===== src/rtl/color_decoder_pkg.sv =====
// Shared colour definitions for the RGB LED link: state indices, RGB codes and the decoder.
// Both ends of the link import this package so that their encodings stay in step.
package color_decoder_pkg;

    // RGB codes, bit order {r, g, b}, active-high
    localparam logic [2:0] IDLE    = 3'b000;
    localparam logic [2:0] RED     = 3'b100;
    localparam logic [2:0] GREEN   = 3'b010;
    localparam logic [2:0] BLUE    = 3'b001;
    localparam logic [2:0] YELLOW  = 3'b110;
    localparam logic [2:0] CYAN    = 3'b011;
    localparam logic [2:0] MAGENTA = 3'b101;
    localparam logic [2:0] WHITE   = 3'b111;

    localparam logic [2:0] IDLE_S    = 3'd0;
    localparam logic [2:0] RED_S     = 3'd1;
    localparam logic [2:0] GREEN_S   = 3'd2;
    localparam logic [2:0] BLUE_S    = 3'd3;
    localparam logic [2:0] YELLOW_S  = 3'd4;
    localparam logic [2:0] CYAN_S    = 3'd5;
    localparam logic [2:0] MAGENTA_S = 3'd6;
    localparam logic [2:0] WHITE_S   = 3'd7;

    typedef enum logic {StAcquire, StLocked} dec_state_e;

    function automatic logic [2:0] decode_color(input logic [2:0] code);
        logic [2:0] idx;
        idx = IDLE_S;
        case (code)
            IDLE:    idx = IDLE_S;
            RED:     idx = RED_S;
            GREEN:   idx = GREEN_S;
            BLUE:    idx = BLUE_S;
            YELLOW:  idx = YELLOW_S;
            CYAN:    idx = CYAN_S;
            MAGENTA: idx = MAGENTA_S;
            WHITE:   idx = WHITE_S;
            default: idx = IDLE_S;
        endcase
        return idx;
    endfunction

endpackage


===== src/rtl/sync_stable.sv =====
// Two-flop synchroniser for active-low lines plus a stability filter; emits the active-high code
// and a one-cycle accept pulse once that code has held for STABLE_CYCLES synchronised edges.
module sync_stable #(
    parameter int unsigned WIDTH         = 3,
    parameter int unsigned STABLE_CYCLES = 4
) (
    input  logic             clk,
    input  logic             rst_n,
    input  logic [WIDTH-1:0] lines_n,
    output logic [WIDTH-1:0] code,
    output logic             accept_pulse
);

    localparam int unsigned CW = (STABLE_CYCLES < 1) ? 1 : $clog2(STABLE_CYCLES + 1);
    localparam logic [CW-1:0] CNT_DONE = CW'(STABLE_CYCLES);

    logic [WIDTH-1:0] meta_q, sync_q;
    logic [CW-1:0]    cnt_q, cnt_d;
    logic             primed_q;
    logic             accept_q, accept_d;

    // The first edge after reset only refills the second stage, so it never counts as stable.
    always_comb begin
        cnt_d = cnt_q;
        if (!primed_q || (meta_q != sync_q)) begin
            cnt_d = '0;
        end else if (cnt_q != CNT_DONE) begin
            cnt_d = cnt_q + CW'(1);
        end
        accept_d = (cnt_d == CNT_DONE) && (cnt_q != CNT_DONE);
    end

    always_ff @(posedge clk or negedge rst_n) begin
        if (!rst_n) begin
            meta_q   <= '1;
            sync_q   <= '1;
            cnt_q    <= '0;
            primed_q <= 1'b0;
            accept_q <= 1'b0;
        end else begin
            meta_q   <= lines_n;
            sync_q   <= meta_q;
            cnt_q    <= cnt_d;
            primed_q <= 1'b1;
            accept_q <= accept_d;
        end
    end

    assign code         = ~sync_q;
    assign accept_pulse = accept_q;

endmodule


===== src/rtl/color_decoder.sv =====
// Receive end of the RGB LED link: recovers the colour-state index and checks that every
// accepted colour is the legal successor of the previous one.
module color_decoder
    import color_decoder_pkg::*;
#(
    parameter int unsigned NUM_STATES    = 8,
    parameter int unsigned STABLE_CYCLES = 4,
    parameter int unsigned CNT_W         = 8
) (
    input  logic             clk,
    input  logic             rst_n,
    input  logic             rLed_i,
    input  logic             gLed_i,
    input  logic             bLed_i,
    output logic [2:0]       color_o,
    output logic             valid_o,
    output logic             change_o,
    output logic             seq_err_o,
    output logic [CNT_W-1:0] change_count_o,
    output logic [CNT_W-1:0] err_count_o
);

    localparam logic [2:0]       LAST_IDX = 3'(NUM_STATES - 1);
    localparam logic [3:0]       N_IDX    = 4'(NUM_STATES);
    localparam logic [CNT_W-1:0] CNT_MAX  = '1;

    logic [2:0] code;
    logic       accept;
    logic [2:0] idx;
    logic [2:0] next_idx;
    logic       is_err;
    dec_state_e state_q;

    sync_stable #(
        .WIDTH        (3),
        .STABLE_CYCLES(STABLE_CYCLES)
    ) u_sync_stable (
        .clk         (clk),
        .rst_n       (rst_n),
        .lines_n     ({rLed_i, gLed_i, bLed_i}),
        .code        (code),
        .accept_pulse(accept)
    );

    // An out-of-range colour wraps to 0 as well, so the next legal step resynchronises.
    always_comb begin
        idx      = decode_color(code);
        next_idx = (color_o >= LAST_IDX) ? 3'd0 : color_o + 3'd1;
        is_err   = (idx != next_idx) || ({1'b0, idx} >= N_IDX);
    end

    always_ff @(posedge clk or negedge rst_n) begin
        if (!rst_n) begin
            state_q        <= StAcquire;
            color_o        <= '0;
            valid_o        <= 1'b0;
            change_o       <= 1'b0;
            seq_err_o      <= 1'b0;
            change_count_o <= '0;
            err_count_o    <= '0;
        end else begin
            change_o  <= 1'b0;
            seq_err_o <= 1'b0;
            if (accept) begin
                unique case (state_q)
                    StAcquire: begin
                        color_o <= idx;
                        valid_o <= 1'b1;
                        state_q <= StLocked;
                    end
                    StLocked: begin
                        if (idx != color_o) begin
                            color_o  <= idx;
                            change_o <= 1'b1;
                            if (change_count_o != CNT_MAX) begin
                                change_count_o <= change_count_o + CNT_W'(1);
                            end
                            if (is_err) begin
                                seq_err_o <= 1'b1;
                                if (err_count_o != CNT_MAX) begin
                                    err_count_o <= err_count_o + CNT_W'(1);
                                end
                            end
                        end
                    end
                    default: state_q <= StAcquire;
                endcase
            end
        end
    end

endmodule

===== config.mk =====
export PLATFORM = ihp-sg13g2
export DESIGN_NAME = color_decoder
export DESIGN_NICKNAME = d
export VERILOG_FILES = /design/src/rtl/color_decoder_pkg.sv /design/src/rtl/sync_stable.sv /design/src/rtl/color_decoder.sv
export SDC_FILE = /design/constraint.sdc
export NUM_CORES = 1
export LEC_CHECK = 0
export BUFFER_PORTS_ARGS = -buffer_cell sg13g2_buf_2
export CORE_MARGIN = 20
export CORE_UTILIZATION = 52
export CTS_BUF_LIST = sg13g2_buf_8
export DETAILED_ROUTE_END_ITERATION = 8
export PLACE_DENSITY = 0.79
export SLEW_MARGIN = 20
export SYNTH_ARGS = -nofsm -noshare
export SYNTH_HDL_FRONTEND = slang
export SYNTH_SLANG_ARGS = --single-unit

===== constraint.sdc =====
create_clock -name clk -period 1.18 [get_ports clk]
set_input_delay 0 -clock clk [delete_from_list [all_inputs] [get_ports clk]]
set_output_delay 0 -clock clk [all_outputs]
set_load 0.01 [all_outputs]

* Yosys cells after proc, flatten, opt, wreduce, memory -nomap -nowiden
Memory sizes are Yosys's and may differ from the RTL's.
Index checks and enable logic that the tools add are counted.
** Word-level totals
- Input port bits :: 5
- Memories :: 1
- Logic and storage cells :: 47
- Flip-flop bits (word level) :: 34
- Memory bits (read-only) :: 24
- Output and inout port bits :: 22
** Cells by class
- Add/sub/neg operators :: 4
- Reductions and logical operators :: 7
- Muxes and demuxes :: 12
- Order comparisons :: 1
- Bitwise gates (word level) :: 2
- Equality and inequality tests :: 8
** Memories
- (name not given) :: depth 8, bits a word 3, read ports 1, clocked after memory_dff 0, write ports 0, line color_decoder_pkg.sv:29 : case (code)
** Operator list (count)
- 8-bit by 1-bit adder with 8-bit output, second input constant :: 2
- 8-bit inequality test, second input constant :: 2
- 3-bit two-way mux :: 4
- 3-bit inequality test :: 3
- 1-bit two-way mux :: 7
- 3-bit by 1-bit adder with 3-bit output, second input constant :: 2
- 3-bit one-hot mux with 2 select lines :: 1
- 5-bit AND reduction :: 1
- 2-bit AND reduction :: 2
- 4-bit AND reduction :: 1
- 3-bit equality test, second input constant :: 1
- 3-bit >= comparator, second input constant :: 1
- 3-bit inequality test, second input constant :: 1
- 3-bit inverter :: 1
- 2-bit by 1-bit inequality test with 1-bit output, second input constant :: 1
- 1-bit logical AND :: 1
- 1-bit zero test :: 1
- 1-bit logical OR :: 1
- 1-bit inverter :: 1

* Longest topological paths before layout
Gate-level depths: netlist (run 1).
- Depth after elaboration :: 7
- Gate-level depth with buffers :: 8
- Gate-level depth less buffers :: 6

* By module
Synthesis (run 1) repeated with hierarchy kept, for this count alone.
** Unflattened totals
- Cell total of the unflattened synthesis :: 161
- Area total of the unflattened synthesis :: 3057.2 sq um
** Modules (own cells, without submodules)
- color_decoder :: sequential area each 1126.7 sq um, times used 1, cells an instance 134, area an instance 2362.3 sq um
- sync_stable :: sequential area each 538.9 sq um, times used 1, cells an instance 27, area an instance 694.9 sq um

* Worst setup path after synthesis (run 1)
No wires, ideal clock.
- Path type :: reg2reg
- Start point :: register color_o[0]
- End point :: register err_count_o[3]
- Stages on the path, launching flop included :: 8
- Setup time :: 0.124 ns
- Buffers on the path :: 1
- Required time :: 1.056 ns
- Slack :: -0.004 ns
- Data arrival time :: 1.061 ns
- Cells stage by stage :: dfrbpq_1 xnor2_1 nand4_1 nand4_1 a21oi_2 buf_8 nand4_1 xnor2_1
** On the way
- Word-level cells in the longest chain between the ends :: 4
- Elaborated cells between the ends (all ways) :: 6
** Ends and longest elaborated chain
- from (decl) :: line color_decoder.sv:15 : output logic [2:0] color_o,
- from (signal assigned) :: line color_decoder.sv:67 : color_o <= idx;
- from (signal assigned) :: line color_decoder.sv:73 : color_o <= idx;
- 3-bit by 1-bit adder with 3-bit output or 3-bit >= comparator (tied branches) :: line color_decoder.sv:48 : next_idx = (color_o >= LAST_IDX) ? 3'd0 : color_o + 3'd1;
- 3-bit two-way mux :: line color_decoder.sv:48
- 3-bit inequality test :: line color_decoder.sv:49 : is_err = (idx != next_idx) || ({1'b0, idx} >= N_IDX);
- 5-bit AND reduction (no line) (*)
- to (signal assigned) :: line color_decoder.sv:81 : err_count_o <= err_count_o + CNT_W'(1);
- to (decl) :: line color_decoder.sv:20 : output logic [CNT_W-1:0] err_count_o
Mark *: on every way between the ends. The rest lies on a longest branch, timed or not.
A chain may end at the register's enable or synchronous reset.

* Worst setup path after layout (run 1)
Ends and elaborated chain as after synthesis.

==> run metrics, run 1 <==
WL Metal2 3120 um; mean routed wirelength per cell 22.8 um; I/O Pins 27; RSZ-0062 raised after global routing yes; Syn Std Cell Area 0.00305 mm^2; final period utilization 1.06; Critical Path AT 1.29 ns; Detail Placement HPWL 3950 um; synth unique cells 29; switching share of power 0.145; GRT Total Usage 0.0580; cell taking the most area after synthesis dfrbpq_1; Max Clock Freq 800 MHz; worst clock skew 0.00300 ns; status finished, violations left; largest net degree at the start of global routing 9; Synth top cells by count dfrbpq_1, xnor2_1, and2_1; area added between synthesis and finish 24.1%; dpl ws -0.0915 ns; failing checks negative setup slack; Core Region 0.00548 mm^2; number of global-route vias before repair 1446; grt total ovfl 0; max-fanout violation count 0; class of the worst hold path in2async; WP data required 1.22 ns; clock buffer depth 2; IO buf count 26; Routed Antenna Nets 0; fin worst setup slack -0.0695 ns; Max Cap Violations 0; setup TNS -0.486 ns; Routed Metal4 length 227 um; Top FF cell, synth dfrbpq_1; worst slew pin tran 0.234 ns; Worst Path Max Fanout 7; CTS clk-pin slew, worst paths 0.03 ns; vias per inst 5.76; area of placed instances 0.00335 mm^2; Critical Path End Type flip-flop; Nets 235; Syn Nets 162; Lkg Pwr 132 nW; routed wl Metal3 1990 um; Final GP Congestion 0.488; row count 19; switching power 371 uW; PwrDens 676 mW/mm^2; most common cell in the synthesized netlist dfrbpq_1; sequential share of the synthesized area 0.547; final hold vios 0; sequential share of power 0.617; Well Taps 0; Inserted Diodes 0; post-route cell area 0.00378 mm^2; Sink Count 34; flops & latches, synth 34; mean post-synth cell area 19.4 um^2; CTS tree built; Finish-stage setup viols 14; Die Wd 117 um; Power Internal 2.18 mW; via count 1348; # DRC 0; Logic pwr share 0.035; Max Slew Vio Count 0; Tmin final 1.25 ns; cells after synthesis 157; die area 0.0136 mm^2; global-route wire length before repair 8790 um; Pre-antenna DRT Iters 4; Die Y 117 um; clock buffer count from CTS 9; DRT iter0 DRCs 50; Initial Utilization 0.556; synth top area cells dfrbpq_1, xnor2_1, and2_1; VDD IR-drop max 17.0 mV; Post-Route WL 5340 um; relative slew slack 0.907; CTS Root Cell buf_8; Clk pwr share 0.348; synth warn 1; top cell type's share of synthesized area 0.547; initial antenna violation count 0; share of cells above drive strength 1 0.244; filler cell count 254; H-tree level count 3; Clock Latency Late Sink 0.17 ns; Setup crit start kind flip-flop; Crit Path Category reg2reg
cell families after synthesis:
family / synth area share
buffers and inverters: 0.0679
AND/OR/NAND/NOR: 0.205
flip-flops: 0.547
multiplexers: 0.0298
XOR/XNOR: 0.0858
AO/OA/AOI/OAI: 0.0625
other: 0.00238
registers in the layout, summed over array words and instances (netlist names), 3 cells and up:
signal,count
u_sync_stable.cnt_q,3
change_count_o,8
color_o,3
err_count_o,8
u_sync_stable.sync_q,3
u_sync_stable.meta_q,3
cell type report:
type	count	area [um^2]	area share
sequential	34	1670	0.442
multi-input combinational	107	1190	0.314
timing repair buffer	69	624	0.165
clock buffer	9	212	0.0561
inverter	8	43.5	0.0115
clock inverter	6	32.7	0.00864
tie	1	7.26	0.00192
worst max-delay path, stage by stage, from the launching register on:
cell      delay (ns)
dfrbpq_2        0.21
nor2b_2         0.12
a221oi_1        0.18
o21ai_1         0.10
o21ai_1         0.13
buf_2           0.15
nand4_1         0.12
xnor2_1         0.12
metrics by stage:
| stage | std cells | hold slack (ns) | total power, mW | util |
|---|---|---|---|---|
| after floorplan | 157 | 0.0508 | 1.63 | - |
| after global placement | 204 | 0.108 | 1.66 | 0.611 |
| after detailed placement | 204 | 0.110 | 1.66 | 0.611 |
| after CTS | 232 | 0.0566 | 2.57 | 0.683 |
| after global routing | 234 | 0.0538 | 2.62 | 0.690 |
| final | 234 | 0.0581 | 2.55 | 0.690 |
repair_timing:
item	4_1_cts	5_1_grt
pin swaps	9	6
gates resized for setup	6	7
hold endpoints to repair	3	0
setup buffers	10	2
hold buffers	3	0
endpoints found under the setup margin	16	20
worst paths after layout:
| path | end | slack [ns] | start | depth (start not counted) |
|---|---|---|---|---|
| worst max-delay path | err_count_o[3]$_DFFE_PN0P_ | -0.07 | color_o[0]$_DFFE_PN0P_ | 7 |
| worst max register to register | err_count_o[3]$_DFFE_PN0P_ | -0.07 | color_o[0]$_DFFE_PN0P_ | 7 |
| worst min register to register | u_sync_stable.sync_q[0]$_DFF_PN1_ | 0.21 | u_sync_stable.meta_q[0]$_DFF_PN1_ | 0 |
| max in group asynchronous | err_count_o[7]$_DFFE_PN0P_ | 0.82 | rst_n | 2 |
| worst min-delay path | err_count_o[3]$_DFFE_PN0P_ | 0.06 | rst_n | 1 |
| min in group clk | u_sync_stable.sync_q[0]$_DFF_PN1_ | 0.21 | u_sync_stable.meta_q[0]$_DFF_PN1_ | 0 |
metal layers:
metal,global-route usage,vias up,share of wire
Metal1,-,713,-
Metal5,0,-,0
Metal3,0.0807,25,0.37
Metal4,0.00415,0,0.043
Metal2,0.158,610,0.58
cell usage in the layout, fill, tap and decap left out, types with 5 or more instances in the layout:
master | netlist | routed
buf_1 | 0 | 32
buf_2 | 1 | 31
dfrbpq_1 | 34 | 30
xnor2_1 | 17 | 17
inv_1 | 8 | 14
and2_1 | 12 | 12
nand3_1 | 11 | 11
buf_8 | 4 | 11
nand2_1 | 11 | 10
nand4_1 | 9 | 9
a21oi_1 | 8 | 6
mux2_1 | 5 | 5
power by group through the flow:
stage / Sequential [mW] / Combinational (mW) / Clock, mW
floorplan: 1.58 / 0.0490 / 0
global placement: 1.59 / 0.0697 / 0
detailed placement: 1.59 / 0.0737 / 0
CTS: 1.58 / 0.0858 / 0.904
global route: 1.58 / 0.0971 / 0.947
finish: 1.58 / 0.0885 / 0.890
No activity file was read; power rests on OpenSTA's default activity.
==> inputs of run 2 (changes only) <==
--- a/config.mk
+++ b/config.mk
@@ -11,6 +11,7 @@
 export CTS_BUF_LIST = sg13g2_buf_8
 export DETAILED_ROUTE_END_ITERATION = 8
 export PLACE_DENSITY = 0.79
+export SKIP_CTS_REPAIR_TIMING = 1
 export SLEW_MARGIN = 20
 export SYNTH_ARGS = -nofsm -noshare
 export SYNTH_HDL_FRONTEND = slang
==> run 2 against run 1 <==
Effect of this change: the flow still finishes with violations (negative setup slack); total power barely moved; clock skew barely moved; flip-flop and latch count did not move; utilization fell by 0.60 points; cell area fell by 0.86%; combinational power fell by 4.9%; critical path depth rose by 2; final cell count fell by 3.0%; clock power barely moved; fmax fell by 4.7%; setup slack got worse by 0.062 ns; count of clock-buffer cells in the layout did not move; critical endpoint is now err_count_o[6]$_DFFE_PN0P_; largest cell class unchanged; largest power group unchanged.
==> run metrics, run 2 (synthesis gave the netlist of run 1 again) <==
status finished, violations left; failing checks negative setup slack; # DRC 0 (unchanged); clock buffer depth 2 (unchanged); Max Clock Freq 762 MHz (-4.7%); most frequent cells in the layout dfrbpq_1, buf_2, buf_1, xnor2_1, inv_1; global-route wire length before repair 8270 um (-5.9%); Worst Path Max Fanout 5 (-2); clock buffer count from CTS 9 (unchanged); switching share of power 0.146 (+0.000359); Die Y 117 um (unchanged); Setup crit start kind flip-flop; Detail Placement HPWL 3950 um (unchanged); fin worst setup slack -0.132 ns (-0.0622 ns); share of cells above drive strength 1 0.242 (-0.00130); Inst Count DP 204 (unchanged); number of global-route vias before repair 1379 (-4.6%); vias per inst 5.86 (+1.7%); Core Region 0.00548 mm^2 (unchanged); dpl ws -0.0915 ns (unchanged); CTS Root Cell buf_8; Largest regs change_count_o x8, err_count_o x8; cells on worst reg2reg path 9 (+2); largest net degree at the start of global routing 9 (unchanged); Tmin final 1.31 ns (+0.0622 ns); DRT iter0 DRCs 74 (+48%); max-fanout violation count 0 (unchanged); Clk pwr share 0.349 (about the same); Routed Antenna Nets 0 (unchanged); Well Taps 0 (unchanged); Critical Path End Type flip-flop; Sink Count 34 (unchanged); Post-Route WL 5290 um (-0.88%); GRT Total Usage 0.0543 (-0.00364); row count 19 (unchanged); Logic pwr share 0.033 (-0.002); Final GP Congestion 0.488 (unchanged); Nets 228 (-3.0%); IO buf count 26 (unchanged); RSZ-0062 raised after global routing yes; H-tree level count 3 (unchanged); Die Wd 117 um (unchanged); CTS clk-pin slew, worst paths 0.03 ns (about the same); relative slew slack 0.908 (+0.00157); PwrDens 681 mW/mm^2 (+0.78%); leading cell type in the layout, fill and taps excluded dfrbpq_1; CTS tree built; final period utilization 1.11 (+0.0527); Max Slew Vio Count 0 (unchanged); VDD IR-drop max 16.8 mV (-1.1%); sequential share of power 0.618 (about the same); Max Cap Violations 0 (unchanged); Clock Latency Late Sink 0.17 ns (about the same); area added between synthesis and finish 23.0%; Power Internal 2.18 mW (-0.13%); class of the worst hold path in2async; grt total ovfl 0 (unchanged); Pre-antenna DRT Iters 4 (unchanged); Inserted Diodes 0 (unchanged); Lkg Pwr 137 nW (+3.3%); via count 1330 (-1.3%); Finished Layout Cells 227 (-3.0%); initial antenna violation count 0 (unchanged); mean routed wirelength per cell 23.3 um (+2.2%); Finish-stage setup viols 16 (+2); Initial Utilization 0.556 (unchanged); worst clock skew 0.00276 ns (-0.000248 ns); Critical Path AT 1.36 ns (+0.07 ns); I/O Pins 27 (unchanged); die area 0.0136 mm^2 (unchanged); final hold vios 0 (unchanged); switching power 372 uW (+0.16%); WP data required 1.23 ns (about the same); filler cell count 249 (-2.0%); Crit Path Category reg2reg; worst slew pin tran 0.230 ns (-0.00393 ns)
-- run 2: path summary, 6_finish.rpt --
kind / slack (ns) / start / endpoint
setup / recovery: -0.13 / u_sync_stable.sync_q[1]$_DFF_PN1_ / err_count_o[6]$_DFFE_PN0P_
hold / removal: 0.06 / rst_n / err_count_o[3]$_DFFE_PN0P_
setup reg to reg: -0.13 / u_sync_stable.sync_q[1]$_DFF_PN1_ / err_count_o[6]$_DFFE_PN0P_
hold reg to reg: 0.21 / u_sync_stable.meta_q[0]$_DFF_PN1_ / u_sync_stable.sync_q[0]$_DFF_PN1_
max in group asynchronous: 0.82 / rst_n / err_count_o[7]$_DFFE_PN0P_
min in group clk: 0.21 / u_sync_stable.meta_q[0]$_DFF_PN1_ / u_sync_stable.sync_q[0]$_DFF_PN1_
-- run 2: through the flow --
step            util  hold WS [ns]  TNS [ns]  area [um^2]  power, mW
2_1_floorplan      -        0.0508         0         3050       1.63
3_5_place_dp   0.611         0.110     -1.05         3350       1.66
6_report       0.684        0.0596     -1.19         3750       2.55
5_1_grt        0.684        0.0540     -2.66         3750       2.62
4_1_cts        0.655       -0.0676     -1.21         3590       2.55
3_3_place_gp   0.611         0.108    -0.260         3350       1.66
-- run 2: critical path, stage by stage, from the launching register on --
cell	delay (ns)
dfrbpq_2	0.20
buf_8	0.09
buf_1	0.08
and2_1	0.08
a22oi_1	0.10
a21oi_2	0.10
a21oi_2	0.15
buf_2	0.13
nand3_1	0.10
mux2_1	0.16
-- run 2: layout make-up --
cell class / count / area [um^2] / share of cell area
clock buffer: 9 / 212 / 0.0566
clock inverter: 6 / 32.7 / 0.00871
tie: 1 / 7.26 / 0.00194
sequential: 34 / 1670 / 0.446
timing repair buffer: 62 / 597 / 0.159
multi-input combinational: 107 / 1180 / 0.316
inverter: 8 / 43.5 / 0.0116
-- run 2: routing by layer --
layer / vias to the layer above / wire length [um] / part of all wire / GRT usage
Metal1: 700 / - / - / -
Metal3: 34 / 1960 / 0.37 / 0.0763
Metal5: - / 0 / 0 / 0
Metal4: 0 / 172 / 0.032 / 0.00415
Metal2: 596 / 3160 / 0.60 / 0.147
-- run 2: power groups by stage --
stage	clock network (mW)	logic [mW]	registers (mW)
final	0.892	0.0842	1.58
after CTS	0.904	0.0741	1.57
after floorplan	0	0.0490	1.58
after detailed placement	0	0.0737	1.59
after global routing	0.947	0.0927	1.58
after global placement	0	0.0697	1.59
==> inputs of run 3 (changes only) <==
--- a/config.mk
+++ b/config.mk
@@ -6,6 +6,7 @@
 export NUM_CORES = 1
 export LEC_CHECK = 0
 export BUFFER_PORTS_ARGS = -buffer_cell sg13g2_buf_2
+export CORE_ASPECT_RATIO = 0.75
 export CORE_MARGIN = 20
 export CORE_UTILIZATION = 52
 export CTS_BUF_LIST = sg13g2_buf_8
==> run 3 against run 2 <==
Effect of this change: the run still ends with negative setup slack unresolved; sequential share of layout area decreased by 0.40 points; total power about the same; fmax increased by 2.3%; combinational power about the same; first-iteration DRC count increased by 55%; flip-flop and latch count unchanged; count of clock-buffer cells in the layout unchanged; utilization increased by 2.9 points; clock power about the same; cell area increased by 1.0%; wire length decreased by 4.8%; critical path type unchanged; critical endpoint is now err_count_o[4]$_DFFE_PN0P_; largest cell class unchanged.
==> run metrics, run 3 (synthesis gave the netlist of run 1 again) <==
Finish-stage setup viols 15 (-1); Clock Latency Late Sink 0.17 ns (about the same); CTS clk-pin slew, worst paths 0.03 ns (about the same); final period utilization 1.09 (-0.0251); most frequent cells in the layout buf_2, dfrbpq_1, buf_1, xnor2_1, inv_1; Inst Count DP 211 (+3.4%); Initial Utilization 0.573 (+0.0177); Core Region 0.00531 mm^2 (-3.1%); sequential share of power 0.617 (about the same); Die Y 106 um (-8.8%); H-tree level count 3 (unchanged); GRT Total Usage 0.0546 (+0.000253); share of cells above drive strength 1 0.235 (-0.00725); # DRC 0 (unchanged); status finished, violations left; fin worst setup slack -0.102 ns (+0.0296 ns); DRT iter0 DRCs 115 (+55%); switching power 372 uW (+0.14%); Largest regs change_count_o x8, err_count_o x8; final hold slack 0.0573 ns (-0.00231 ns); Logic pwr share 0.033 (about the same); largest net degree at the start of global routing 9 (unchanged); IO buf count 26 (unchanged); relative slew slack 0.909 (about the same); Setup crit start kind flip-flop; Inserted Diodes 0 (unchanged); switching share of power 0.146 (about the same); row count 16 (-3); VDD IR-drop max 6.11 mV (-64%); Critical Path End Type flip-flop; Worst Path Max Fanout 6 (+1); vias per inst 5.67 (-3.3%); I/O Pins 27 (unchanged); RSZ-0062 raised after global routing yes; number of global-route vias before repair 1301 (-5.7%); Final GP Congestion 0.482 (-1.3%); worst clock skew 0.00168 ns (-0.00108 ns); max-fanout violation count 0 (unchanged); CTS tree built; Routed Antenna Nets 0 (unchanged); Post-Route WL 5040 um (-4.8%); Sink Count 34 (unchanged); Tmin final 1.28 ns (-0.0296 ns); worst slew pin tran 0.229 ns (-0.000882 ns); Max Cap Violations 0 (unchanged); area added between synthesis and finish 24.3%; Die Wd 128 um (+10%); WP data required 1.23 ns (about the same); grt total ovfl 0 (unchanged); Well Taps 0 (unchanged); Crit Path Category reg2reg; Max Clock Freq 780 MHz (+2.3%); global-route wire length before repair 8090 um (-2.3%); final hold vios 0 (unchanged); initial antenna violation count 0 (unchanged); Clk pwr share 0.350 (about the same); Detail Placement HPWL 3890 um (-1.5%); leading cell type in the layout, fill and taps excluded buf_2; Power Internal 2.18 mW (about the same); Nets 235 (+3.1%); CTS Root Cell buf_8; mean routed wirelength per cell 21.5 um (-7.6%); Finished Layout Cells 234 (+3.1%); class of the worst hold path in2async; failing checks negative setup slack; clock buffer count from CTS 9 (unchanged); filler cell count 250 (+0.40%); die area 0.0136 mm^2 (+0.47%); Pre-antenna DRT Iters 4 (unchanged); clock buffer depth 2 (unchanged); Max Slew Vio Count 0 (unchanged); PwrDens 675 mW/mm^2 (-0.92%); Lkg Pwr 121 nW (-11%); via count 1326 (-0.30%); Critical Path AT 1.33 ns (-0.03 ns)
[run 3: area by class of cell]
cell class	instances	area, um^2	share of cell area
clock buffer	9	212	0.0561
tie	1	7.26	0.00192
clock inverter	6	32.7	0.00862
multi-input combinational	107	1170	0.309
inverter	8	43.5	0.0115
timing repair buffer	69	648	0.171
sequential	34	1670	0.442
[run 3: critical path, cell delays in order (launching register included)]
cell	delay [ns]
dfrbpq_2	0.20
nor2b_2	0.10
a221oi_1	0.21
o21ai_1	0.10
o21ai_1	0.14
buf_2	0.14
nand4_1	0.15
xnor2_1	0.12
[run 3: routing by layer]
layer   vias to the layer above  global-route usage  routed length (um)
Metal1                      712                   -                   -
Metal2                      584               0.146                2800
Metal3                       30              0.0790                2040
Metal4                        0             0.00246                 193
Metal5                        -                   0                   0
[run 3: metrics by stage]
stage               setup TNS (ns)  area (um^2)  setup slack (ns)  power, mW   util
CTS                         -0.947         3640            -0.101       2.56  0.684
finish                      -0.808         3790            -0.102       2.55  0.713
detailed placement          -0.737         3390           -0.0953       1.66  0.638
global route                 -2.39         3790            -0.192       2.63  0.713
global placement            -0.109         3390           -0.0407       1.66  0.638
floorplan                        0         3050           0.00803       1.63      -
[run 3: final timing paths]
check | from | endpoint | slack [ns] | cells past startpoint
hold reg to reg | u_sync_stable.meta_q[2]$_DFF_PN1_ | u_sync_stable.sync_q[2]$_DFF_PN1_ | 0.21 | 0
max in group asynchronous | rst_n | color_o[2]$_DFFE_PN0P_ | 0.71 | 3
setup reg to reg | u_sync_stable.sync_q[1]$_DFF_PN1_ | err_count_o[4]$_DFFE_PN0P_ | -0.10 | 7
min in group clk | u_sync_stable.meta_q[2]$_DFF_PN1_ | u_sync_stable.sync_q[2]$_DFF_PN1_ | 0.21 | 0
hold / removal | rst_n | change_count_o[1]$_DFFE_PN0P_ | 0.06 | 1
setup / recovery | u_sync_stable.sync_q[1]$_DFF_PN1_ | err_count_o[4]$_DFFE_PN0P_ | -0.10 | 7
[run 3: power groups by stage]
| stage | sequential (mW) | combinational, mW | clock [mW] |
|---|---|---|---|
| floorplan | 1.58 | 0.0490 | 0 |
| global placement | 1.59 | 0.0707 | 0 |
| detailed placement | 1.59 | 0.0746 | 0 |
| CTS | 1.57 | 0.0751 | 0.911 |
| global route | 1.58 | 0.0940 | 0.957 |
| finish | 1.58 | 0.0841 | 0.894 |
